**src/rtl/detector_scheduler.sv**
```systemverilog
// Round-robin scheduler that time-shares one serial "1101" Moore detector:
// grants a requester, clears the detector, shifts its word MSB first and reports hits.
module detector_scheduler #(
  parameter int N_REQ      = 4,
  parameter int WORD_W     = 8,
  parameter int RST_CYCLES = 2,
  parameter int CNT_W      = $clog2(WORD_W + 1)
) (
  input  logic                     clock,
  input  logic                     reset,
  input  logic [N_REQ-1:0]         req,
  input  logic [N_REQ*WORD_W-1:0]  word_in,
  output logic [N_REQ-1:0]         grant,
  output logic                     det_bit,
  output logic                     det_reset,
  input  logic                     det_flag,
  output logic                     done,
  output logic [$clog2(N_REQ)-1:0] done_id,
  output logic                     hit,
  output logic [CNT_W-1:0]         match_count
);

  localparam int ID_W = $clog2(N_REQ);
  localparam int TMAX = (RST_CYCLES > WORD_W) ? RST_CYCLES : WORD_W;
  localparam int TW   = $clog2(TMAX + 1);

  localparam logic [2:0] S_IDLE   = 3'd0;
  localparam logic [2:0] S_CLEAR  = 3'd1;
  localparam logic [2:0] S_SHIFT  = 3'd2;
  localparam logic [2:0] S_DRAIN  = 3'd3;
  localparam logic [2:0] S_REPORT = 3'd4;

  logic [2:0]        state_q, state_d;
  logic [TW-1:0]     cnt_q, cnt_d;
  logic [ID_W-1:0]   ptr_q, ptr_d;
  logic [ID_W-1:0]   id_q, id_d;
  logic [WORD_W-1:0] sr_q, sr_d;
  logic [N_REQ-1:0]  grant_q, grant_d;
  logic [CNT_W-1:0]  acc_q, acc_d;
  logic              hacc_q, hacc_d;
  logic              done_q, done_d;
  logic [ID_W-1:0]   done_id_q, done_id_d;
  logic              hit_q, hit_d;
  logic [CNT_W-1:0]  mcnt_q, mcnt_d;

  logic              win_found;
  logic [ID_W-1:0]   win_idx;
  logic [ID_W-1:0]   cand_idx;
  logic [WORD_W-1:0] win_word;
  int                cand;
  logic              sample;
  logic [CNT_W-1:0]  acc_upd;
  logic              hacc_upd;

  function automatic logic [CNT_W-1:0] sat_inc(input logic [CNT_W-1:0] v);
    if (v >= CNT_W'(WORD_W)) return v;
    return v + CNT_W'(1);
  endfunction

  // Search starts at ptr and wraps, so the first high req after ptr wins.
  always_comb begin
    win_found = 1'b0;
    win_idx   = '0;
    cand_idx  = '0;
    cand      = 0;
    win_word  = '0;
    for (int i = 0; i < N_REQ; i++) begin
      cand = int'(ptr_q) + i;
      if (cand >= N_REQ) cand = cand - N_REQ;
      cand_idx = ID_W'(cand);
      if (!win_found && req[cand_idx]) begin
        win_found = 1'b1;
        win_idx   = cand_idx;
      end
    end
    for (int i = 0; i < N_REQ; i++) begin
      if (win_idx == ID_W'(i)) win_word = word_in[i*WORD_W +: WORD_W];
    end
  end

  // The flag lags its bit by one cycle, so shift cycle 0 is skipped and DRAIN is sampled.
  always_comb begin
    sample   = ((state_q == S_SHIFT) && (cnt_q != '0)) || (state_q == S_DRAIN);
    acc_upd  = (sample && det_flag) ? sat_inc(acc_q) : acc_q;
    hacc_upd = hacc_q | (sample & det_flag);

    state_d   = state_q;
    cnt_d     = cnt_q;
    ptr_d     = ptr_q;
    id_d      = id_q;
    sr_d      = sr_q;
    grant_d   = '0;
    acc_d     = acc_q;
    hacc_d    = hacc_q;
    done_d    = 1'b0;
    done_id_d = done_id_q;
    hit_d     = hit_q;
    mcnt_d    = mcnt_q;

    case (state_q)
      S_IDLE: begin
        if (win_found) begin
          sr_d             = win_word;
          grant_d[win_idx] = 1'b1;
          id_d             = win_idx;
          ptr_d            = (win_idx == ID_W'(N_REQ - 1)) ? '0 : win_idx + ID_W'(1);
          cnt_d            = '0;
          state_d          = S_CLEAR;
        end
      end
      S_CLEAR: begin
        acc_d  = '0;
        hacc_d = 1'b0;
        if (cnt_q == TW'(RST_CYCLES - 1)) begin
          cnt_d   = '0;
          state_d = S_SHIFT;
        end else begin
          cnt_d = cnt_q + TW'(1);
        end
      end
      S_SHIFT: begin
        acc_d  = acc_upd;
        hacc_d = hacc_upd;
        sr_d   = {sr_q[WORD_W-2:0], 1'b0};
        if (cnt_q == TW'(WORD_W - 1)) begin
          cnt_d   = '0;
          state_d = S_DRAIN;
        end else begin
          cnt_d = cnt_q + TW'(1);
        end
      end
      S_DRAIN: begin
        acc_d     = acc_upd;
        hacc_d    = hacc_upd;
        done_d    = 1'b1;
        done_id_d = id_q;
        hit_d     = hacc_upd;
        mcnt_d    = acc_upd;
        state_d   = S_REPORT;
      end
      S_REPORT: state_d = S_IDLE;
      default:  state_d = S_IDLE;
    endcase
  end

  always_ff @(posedge clock or negedge reset) begin
    if (!reset) begin
      state_q   <= S_IDLE;
      cnt_q     <= '0;
      ptr_q     <= '0;
      id_q      <= '0;
      sr_q      <= '0;
      grant_q   <= '0;
      acc_q     <= '0;
      hacc_q    <= 1'b0;
      done_q    <= 1'b0;
      done_id_q <= '0;
      hit_q     <= 1'b0;
      mcnt_q    <= '0;
    end else begin
      state_q   <= state_d;
      cnt_q     <= cnt_d;
      ptr_q     <= ptr_d;
      id_q      <= id_d;
      sr_q      <= sr_d;
      grant_q   <= grant_d;
      acc_q     <= acc_d;
      hacc_q    <= hacc_d;
      done_q    <= done_d;
      done_id_q <= done_id_d;
      hit_q     <= hit_d;
      mcnt_q    <= mcnt_d;
    end
  end

  // Detector is held in reset everywhere except while bits are being streamed.
  assign det_reset   = !((state_q == S_SHIFT) || (state_q == S_DRAIN));
  assign det_bit     = (state_q == S_SHIFT) && sr_q[WORD_W-1];
  assign grant       = grant_q;
  assign done        = done_q;
  assign done_id     = done_id_q;
  assign hit         = hit_q;
  assign match_count = mcnt_q;

endmodule

```
**config.mk**
```make
export PLATFORM = ihp-sg13g2
export DESIGN_NAME = detector_scheduler
export DESIGN_NICKNAME = d
export VERILOG_FILES = /design/src/rtl/detector_scheduler.sv
export SDC_FILE = /design/constraint.sdc
export NUM_CORES = 1
export LEC_CHECK = 0
export BUFFER_PORTS_ARGS = -buffer_cell sg13g2_buf_2
export CORE_AREA = 25 25 114 117
export DETAILED_ROUTE_END_ITERATION = 8
export DIE_AREA = 0 0 139 142
export GPL_TIMING_DRIVEN = 0
export PLACE_DENSITY = 0.8
export RECOVER_POWER = 50
export SLEW_MARGIN = 20
export SYNTH_ARGS = -nofsm -noshare
export SYNTH_HDL_FRONTEND = slang
export SYNTH_SLANG_ARGS = --single-unit
```
**constraint.sdc**
```tcl
create_clock -name clock -period 1.1 [get_ports clock]
set_input_delay 0.22 -clock clock [delete_from_list [all_inputs] [get_ports clock]]
set_output_delay 0.22 -clock clock [all_outputs]
set_load 0.1 [all_outputs]
```
Word level (Yosys, flattened, before mapping)
Index checks and enable logic that the tools add are counted.

Register bits: 36. Input bits: 39. Output and inout port bits: 14. Word-level logic and storage cells: 116.

Bitwise logic cells: 2. Magnitude comparators: 11. Add/sub/neg operators: 10. Multiplexer cells: 46. Eq/ne operators: 11. Reduce and logical (&&, ||, !) cells: 24.

Operators by type and width (count): $mux 8 (5); $mux 4 (8); $mux 2 (9); $pmux 8 s2 (1); $lt 2x3->1 const B (5); $pmux 3 s4 (1); $pmux 4 s3 (1); $mux 1 (11); $ge 3x3->1 const B (3); $mux 3 (3); $add 4x1->4 const B (2); $bmux 1 s2 (4); $pmux 4 s2 (1); $sub 2x1->2 const B (4); $logic_and 1x1->1 (7); $add 2x2->3 const B (2); $eq 3x2->1 const B (2); $ne 2x2->1 const B (3); $reduce_and 2->1 (3); $eq 2x2->1 const B (2); $eq 4x1->1 const B (1); $eq 4x3->1 const B (1); $ge 4x4->1 const B (1); $logic_not 1->1 (4); 18 further kinds (20).

Depth between registers and ports, before layout
Gate-level depths: netlist of the first run.

Word-level depth: 21. Gate-level depth with buffers: 7. Depth with buffers taken out: 6.

Worst setup path before layout of the first run
No wires, ideal clock.

Path kind: register to register. Start point: register state_q[1]. End point: register mcnt_q[2] (netlist: match_count[2]). Arrival time: 1.129 ns. Stages on the path, launching flop included: 7. Setup time: 0.126 ns. Path buffers: 1. Path slack: -0.155 ns. Period minus slack after synthesis: 1.255 ns. Cell sequence: dfrbpq_1 > buf_2 > nand2b_2 > nor4_2 > and2_1 > xnor2_1 > o21ai_1.

Word-level cells in the longest chain between the ends: 5. Elaborated cells between the ends (all ways): 6. Those cells by class: eq/ne (2); mux (1); reduce/logical (3).

RTL lines: start: declaration (RTL line 33) `logic [2:0] state_q, state_d;`; start signal: assignment (RTL line 161) `state_q <= state_d;`; $eq 3x2->1 (RTL line 83) `sample = ((state_q == S_SHIFT) && (cnt_q != '0)) || (state_q == S_DRAIN);`; $logic_and 1x1->1 (RTL line 83); $logic_or 1x1->1 (RTL line 83); $logic_and 1x1->1 (RTL line 84) `acc_upd = (sample && det_flag) ? sat_inc(acc_q) : acc_q;`; $mux 4 (RTL line 84); end signal: assignment (RTL line 172) `mcnt_q <= mcnt_d;`; end: declaration (RTL line 44) `logic [CNT_W-1:0] mcnt_q, mcnt_d;`.

Several ways; a longest one is shown, not always the timed one. A chain may end at the register's enable or synchronous reset.

Worst setup path in the final report of the first run
Start point: register ptr_q[1]. End point: register sr_q[6].

Word-level cells in the longest chain between the ends: 21. Elaborated cells between the ends (all ways): 49. Those cells by class: add/sub (7); order compare (4); eq/ne (4); mux (26); reduce/logical (8).

RTL lines: start: declaration (RTL line 35) `logic [ID_W-1:0] ptr_q, ptr_d;`; start signal: assignment (RTL line 163) `ptr_q <= ptr_d;`; branches (longest 21 deep; another with $add 2x1->3); end signal: assignment (RTL line 165) `sr_q <= sr_d;`; end: declaration (RTL line 37) `logic [WORD_W-1:0] sr_q, sr_d;`.

Parallel ways; which one is timed is not known. The select of a mux whose other input is x is not followed.

==> results of run 1 <==
[critical path, stage by stage, from the launching register on]
cell and delay (ps):
dfrbpq_2 220, nand2_2 40, o21ai_1 50, a221oi_1 170, buf_4 150, buf_16 70, mux2_1 150, a221oi_1 140
o21ai_1 90
[per-layer routing]
layer / global-route usage / vias up / part of all wire
Metal1: - / 1088 / -
Metal2: 0.139 / 948 / 0.50
Metal3: 0.100 / 92 / 0.45
Metal4: 0 / 0 / 0.051
Metal5: 0 / - / 0
[cells by family after synthesis]
logic type             after synthesis
XOR/XNOR                             3
AND/OR/NAND/NOR                     88
multiplexers                        10
flip-flops                          36
buffers and inverters               30
AO/OA/AOI/OAI                       70
[what timing repair did]
action                     CTS  global route
gates resized for setup     29            24
setup buffers               17            23
setup endpoints to repair   30            25
pin swaps                   12            15
[registers in the layout, summed over array words and instances (netlist names), 2 cells and up]
register     cells
match_count      4
ptr_q            2
done_id          2
id_q             2
cnt_q            4
acc_q            4
state_q          3
grant            4
sr_q             8
[through the flow]
step                      instances  setup TNS, ps  hold WS (ps)
after global routing            358          -1820           203
after global placement          289          -2500           272
after CTS                       338           -402           201
after detailed placement        306          -6420           276
final                           358           -596           215
after floorplan                 237           -353           264
[cells in the final DEF (no fill, tap or decap), types with 5 or more instances in the layout]
| cell | count |
|---|---|
| a21oi_1 | 14 |
| a221oi_1 | 10 |
| mux2_1 | 8 |
| nand2_1 | 18 |
| buf_8 | 5 |
| o21ai_1 | 33 |
| nand2_2 | 6 |
| inv_1 | 19 |
| nor2_1 | 18 |
| nor2_2 | 6 |
| a22oi_1 | 6 |
| nor2b_1 | 7 |
| nand2b_1 | 13 |
| buf_2 | 61 |
| buf_1 | 48 |
| buf_4 | 13 |
| dfrbpq_1 | 33 |
[cell type report]
cell class,count,area [um2],share of cell area
multi-input combinational,171,1810,0.358
clock inverter,4,21.8,0.00431
clock buffer,12,152,0.0302
timing repair buffer,108,1070,0.212
buffer,10,120,0.0237
inverter,17,107,0.0212
sequential,36,1770,0.350
[worst paths after layout]
check                                      end  slack, ps  depth (start not counted)
worst max-delay path                   sr_q[6]       -110                          8
worst min-delay path                   sr_q[2]        220                          3
worst max register to register         sr_q[6]       -110                          8
worst min register to register  match_count[3]        290                          2
max in group asynchronous           state_q[2]        460                          3
min in group asynchronous       match_count[3]        340                          2
[where the power goes]
group	switching, mW	internal, mW
registers	0.177	2.42
clock network	0.323	0.341
logic	1.66	1.23
total	2.16	3.99
==> run summary, run 1 <==
status = complete, but fails checks
failing checks = negative setup slack
clock net sink count = 36
vias per inst = 5.94
Synth area leader = dfrbpq_1
post-synthesis compound-gate area fraction = 0.193
RSZ-0062 raised after global routing = true
worst hold path class = primary input to flip-flop
CTS tree = done
crit-path max FO = 6
number of placement rows = 23
global-route usage over all layers = 0.0587
CTS buffer count = 9
largest family of logic cells by synthesized area = simple AND/OR/NAND/NOR gates
Max Cap Viol = 0
Top-Level Pins = 53
min Tclk post-route = 1210 ps
total power = 6.16 mW
Clock Latency Late Sink = 230 ps
Area growth syn-to-layout = 35.1%
max_slew headroom = 0.901
wl on Metal2 = 4.46 mm
Routed Antenna Nets = 0
final setup margin = -107 ps
Initial Util = 0.487
simple-gate share of the synthesized area = 0.201
Port Buf Inserts = 52
worst hold start = word_in[18]
Commonest cells post-synth = dfrbpq_1 (36), o21ai_1 (33), nand2_1 (24)
WL per Instance = 25.2 um
sequential area share after synthesis = 0.472
Post-synth top flop = dfrbpq_1
syn_area_per_cell = 15.8 um2
Routed WL = 9.01 mm
period utilisation layout = 1.10
Clock transition at path regs = 50 ps
top-area cell type share of the netlist area = 0.472
first-pass GRT wire length = 13.0 mm
critical path endpoint category = flip-flop
syn_nets = 276
Metal3 wire length = 4.09 mm
H-Tree Depth = 3
First-pass DRT Iterations = 4
clk_skew = 8.03 ps
CTS Buffer Depth = 2
Syn Inst Count = 237
Final Cell Area = 0.00505 mm2
share of layout cells above drive strength 1 = 0.310
mux share of post-synthesis cell area = 0.0592
post-layout util = 0.658
RR Startpoint = ptr_q[1]
Setup crit start kind = flip-flop
initial antenna violation count = 0
Leakage = 201 nW
PD cells = 1220 mW/mm2
Max Slew Vio Count = 0
xor/xnor share of the synthesized area = 0.0117
Data required, critical path = 1220 ps
Root Buffer = buf_4
Nets = 392
Distinct cells, synth = 27
DRC viols = 0
fmax = 0.829 GHz
pin count of the biggest net entering global routing = 9
Metal4 Routed Length = 461 um
Post-CTS Hold Buffers = 0
Mapped Area = 0.00374 mm2
GRT overflow = 0
CP startpoint = ptr_q[1]
routability congestion estimate = 0.558
Synth area leaders = dfrbpq_1 (47%), o21ai_1 (8.0%), nand2_1 (4.7%), nor2_1 (4.3%), a21oi_1 (3.9%)
Die X-Extent = 139 um
FF+latch count, synth = 36
Area after DPL = 0.00436 mm2
Hold Vio Cnt, Final = 0
via count = 2,128
DRT iter0 DRCs = 108
dpl ws = -450 ps
Core ar. = 0.00768 mm2
Slew @ Worst Pin = 248 ps
die area = 0.0197 mm2
most numerous cell in the Yosys netlist = dfrbpq_1
number of global-route vias before repair = 2,054
max-fanout violation count = 0
final setup violation count = 14
Die Y-Extent = 142 um
tap cells = 0
worst vdd ir = 13.9 mV
Layout fillers = 389
Ys Warns = 1
dpl hpwl = 6.35 mm
critical path arrival = 1320 ps
n_diodes = 0
critical path type = flip-flop to flip-flop
Power figures use the tool's default switching activity.
==> run 2, diff against run 1 <==
--- a/config.mk
+++ b/config.mk
@@ -12,6 +12,7 @@
 export GPL_TIMING_DRIVEN = 0
 export PLACE_DENSITY = 0.8
 export RECOVER_POWER = 50
+export REMOVE_ABC_BUFFERS = 1
 export SLEW_MARGIN = 20
 export SYNTH_ARGS = -nofsm -noshare
 export SYNTH_HDL_FRONTEND = slang
==> run 2 against run 1 <==
The flow still finishes with violations (negative setup slack). First-iteration DRC count rose to 2.6 times the previous value. Combinational power down 4%. Register-to-register slack about the same. Via count is 3.8% lower. Clock power decreased by 6.8%. Non-clock buffer count shrank 5. Utilization decreased by 0.95 points. Critical path depth fell by 1. Cell area decreased by 1.4%. Die area unchanged.
==> run summary, run 2 (synthesis gave the netlist of run 1 again) <==
CTS buffer count = 9 (unchanged)
Slew @ Worst Pin = 425 ps (was 248 ps)
CTS tree = done (unchanged)
final setup violation count = 16 (was 14)
status = complete, but fails checks (unchanged)
RSZ-0062 raised after global routing = true (unchanged)
routability congestion estimate = 0.564 (was 0.558)
dpl hpwl = 6.21 mm (was 6.35 mm)
number of global-route vias before repair = 1,989 (was 2,054)
post-layout util = 0.648 (was 0.658)
H-Tree Depth = 3 (unchanged)
tap cells = 0 (unchanged)
most common cell after layout, fill and taps aside = buf_1 (was buf_2)
max reg flops = 8 (unchanged)
global-route usage over all layers = 0.0566 (was 0.0587)
share of layout cells above drive strength 1 = 0.274 (was 0.310)
final setup margin = -108 ps (was -107 ps)
initial antenna violation count = 0 (unchanged)
max-fanout violation count = 0 (unchanged)
First-pass DRT Iterations = 4 (unchanged)
PD cells = 1200 mW/mm2 (was 1220 mW/mm2)
failing checks = negative setup slack (unchanged)
Nets = 387 (was 392)
Post-CTS Hold Buffers = 0 (unchanged)
Die Y-Extent = 142 um (unchanged)
pin count of the biggest net entering global routing = 9 (unchanged)
Die X-Extent = 139 um (unchanged)
Top reg by flops = sr_q (unchanged)
via count = 2,047 (was 2,128)
dpl ws = -546 ps (was -450 ps)
period utilisation layout = 1.10 (about the same)
most frequent cells in the layout = buf_1 (52), buf_2 (46), o21ai_1 (33) (was buf_2 (61), buf_1 (48), o21ai_1 (33), dfrbpq_1 (33), inv_1 (19))
n_diodes = 0 (unchanged)
Setup crit start kind = flip-flop (unchanged)
first-pass GRT wire length = 12.5 mm (was 13.0 mm)
clock net sink count = 36 (unchanged)
clk_skew = 4.67 ps (was 8.03 ps)
WL per Instance = 24.7 um (was 25.2 um)
Leakage = 207 nW (was 201 nW)
Port Buf Inserts = 52 (unchanged)
CTS Buffer Depth = 2 (unchanged)
Max Cap Viol = 0 (unchanged)
Max Slew Vio Count = 0 (unchanged)
Root Buffer = buf_4 (unchanged)
number of placement rows = 23 (unchanged)
Routed WL = 8.64 mm (was 9.01 mm)
Routed Antenna Nets = 0 (unchanged)
min Tclk post-route = 1210 ps (about the same)
Top-Level Pins = 53 (unchanged)
fmax = 0.828 GHz (was 0.829 GHz)
critical path endpoint category = flip-flop (unchanged)
crit-path max FO = 6 (unchanged)
worst vdd ir = 9.52 mV (was 13.9 mV)
Initial Util = 0.487 (unchanged)
Core ar. = 0.00768 mm2 (unchanged)
Hold Vio Cnt, Final = 0 (unchanged)
Data required, critical path = 1210 ps (was 1220 ps)
max_slew headroom = 0.830 (was 0.901)
Clock Latency Late Sink = 230 ps (about the same)
Area growth syn-to-layout = 33.2% (was 35.1%)
vias per inst = 5.85 (was 5.94)
DRT iter0 DRCs = 284 (was 108)
critical path arrival = 1320 ps (about the same)
Clock transition at path regs = 40 ps (was 50 ps)
DRC viols = 0 (unchanged)
worst hold path class = primary input to flip-flop (unchanged)
die area = 0.0197 mm2 (unchanged)
critical path type = flip-flop to flip-flop (unchanged)
GRT overflow = 0 (unchanged)
==> run 2: cell count changes in the layout (fill, tap and decap cells not counted), moves of 2 or more <==
| cell | previous run | this run |
|---|---|---|
| dfrbpq_1 | 33 | 31 |
| buf_2 | 61 | 46 |
| buf_1 | 48 | 52 |
| nand2_1 | 18 | 21 |
| buf_4 | 13 | 15 |
| inv_4 | 0 | 2 |
| nand2_2 | 6 | 3 |
| dfrbpq_2 | 3 | 5 |
==> run 2: stage by stage <==
stage,instance area [um2],hold slack (ps),power (mW),setup TNS [ps],std cells
after floorplan,3600,264,4.19,-5750,224
after global placement,4070,270,4.62,-10830,276
after detailed placement,4240,276,4.79,-6920,300
after CTS,4700,207,5.71,-311,326
after global routing,4980,198,6.29,-2180,350
final,4980,220,5.98,-1060,350
==> run 2: report_power, final <==
part	switching (mW)	internal, mW
logic	1.62	1.15
registers	0.165	2.43
clock network	0.309	0.310
total	2.09	3.88
==> run 2: worst paths after layout <==
kind	start	to	slack, ps	cells after the start
worst max-delay path	ptr_q[1]	sr_q[6]	-110	7
worst min-delay path	word_in[26]	sr_q[2]	220	3
worst max register to register	ptr_q[1]	sr_q[6]	-110	7
worst min register to register	match_count[1]	match_count[1]	280	2
max in group asynchronous	reset	match_count[0]	210	4
min in group asynchronous	reset	match_count[3]	300	2
==> run 2: timing repair <==
action / 4_1_cts / 5_1_grt
setup endpoints to repair: 29 / 23
gates resized for setup: 42 / 20
setup buffers: 15 / 24
pin swaps: 10 / 10
==> run 2: critical path, stage by stage (launching register included) <==
cell	delay, ps
dfrbpq_2	220
nand2_2	40
o21ai_1	50
a221oi_1	210
buf_4	170
mux2_1	170
a221oi_1	140
o21ai_1	70
==> run 2: routing by layer <==
| layer | GRT usage | wire [um] | vias up |
|---|---|---|---|
| Metal1 | - | - | 1078 |
| Metal2 | 0.138 | 4370 | 911 |
| Metal3 | 0.0935 | 3940 | 58 |
| Metal4 | 0.000235 | 332 | 0 |
| Metal5 | 0 | 0 | - |
==> run 2: layout make-up <==
cell class | count | area [um2]
clock buffer | 9 | 131
clock inverter | 4 | 21.8
fill | 372 | 2700
inverter | 17 | 105
multi-input combinational | 171 | 1790
sequential | 36 | 1770
timing repair buffer | 113 | 1160
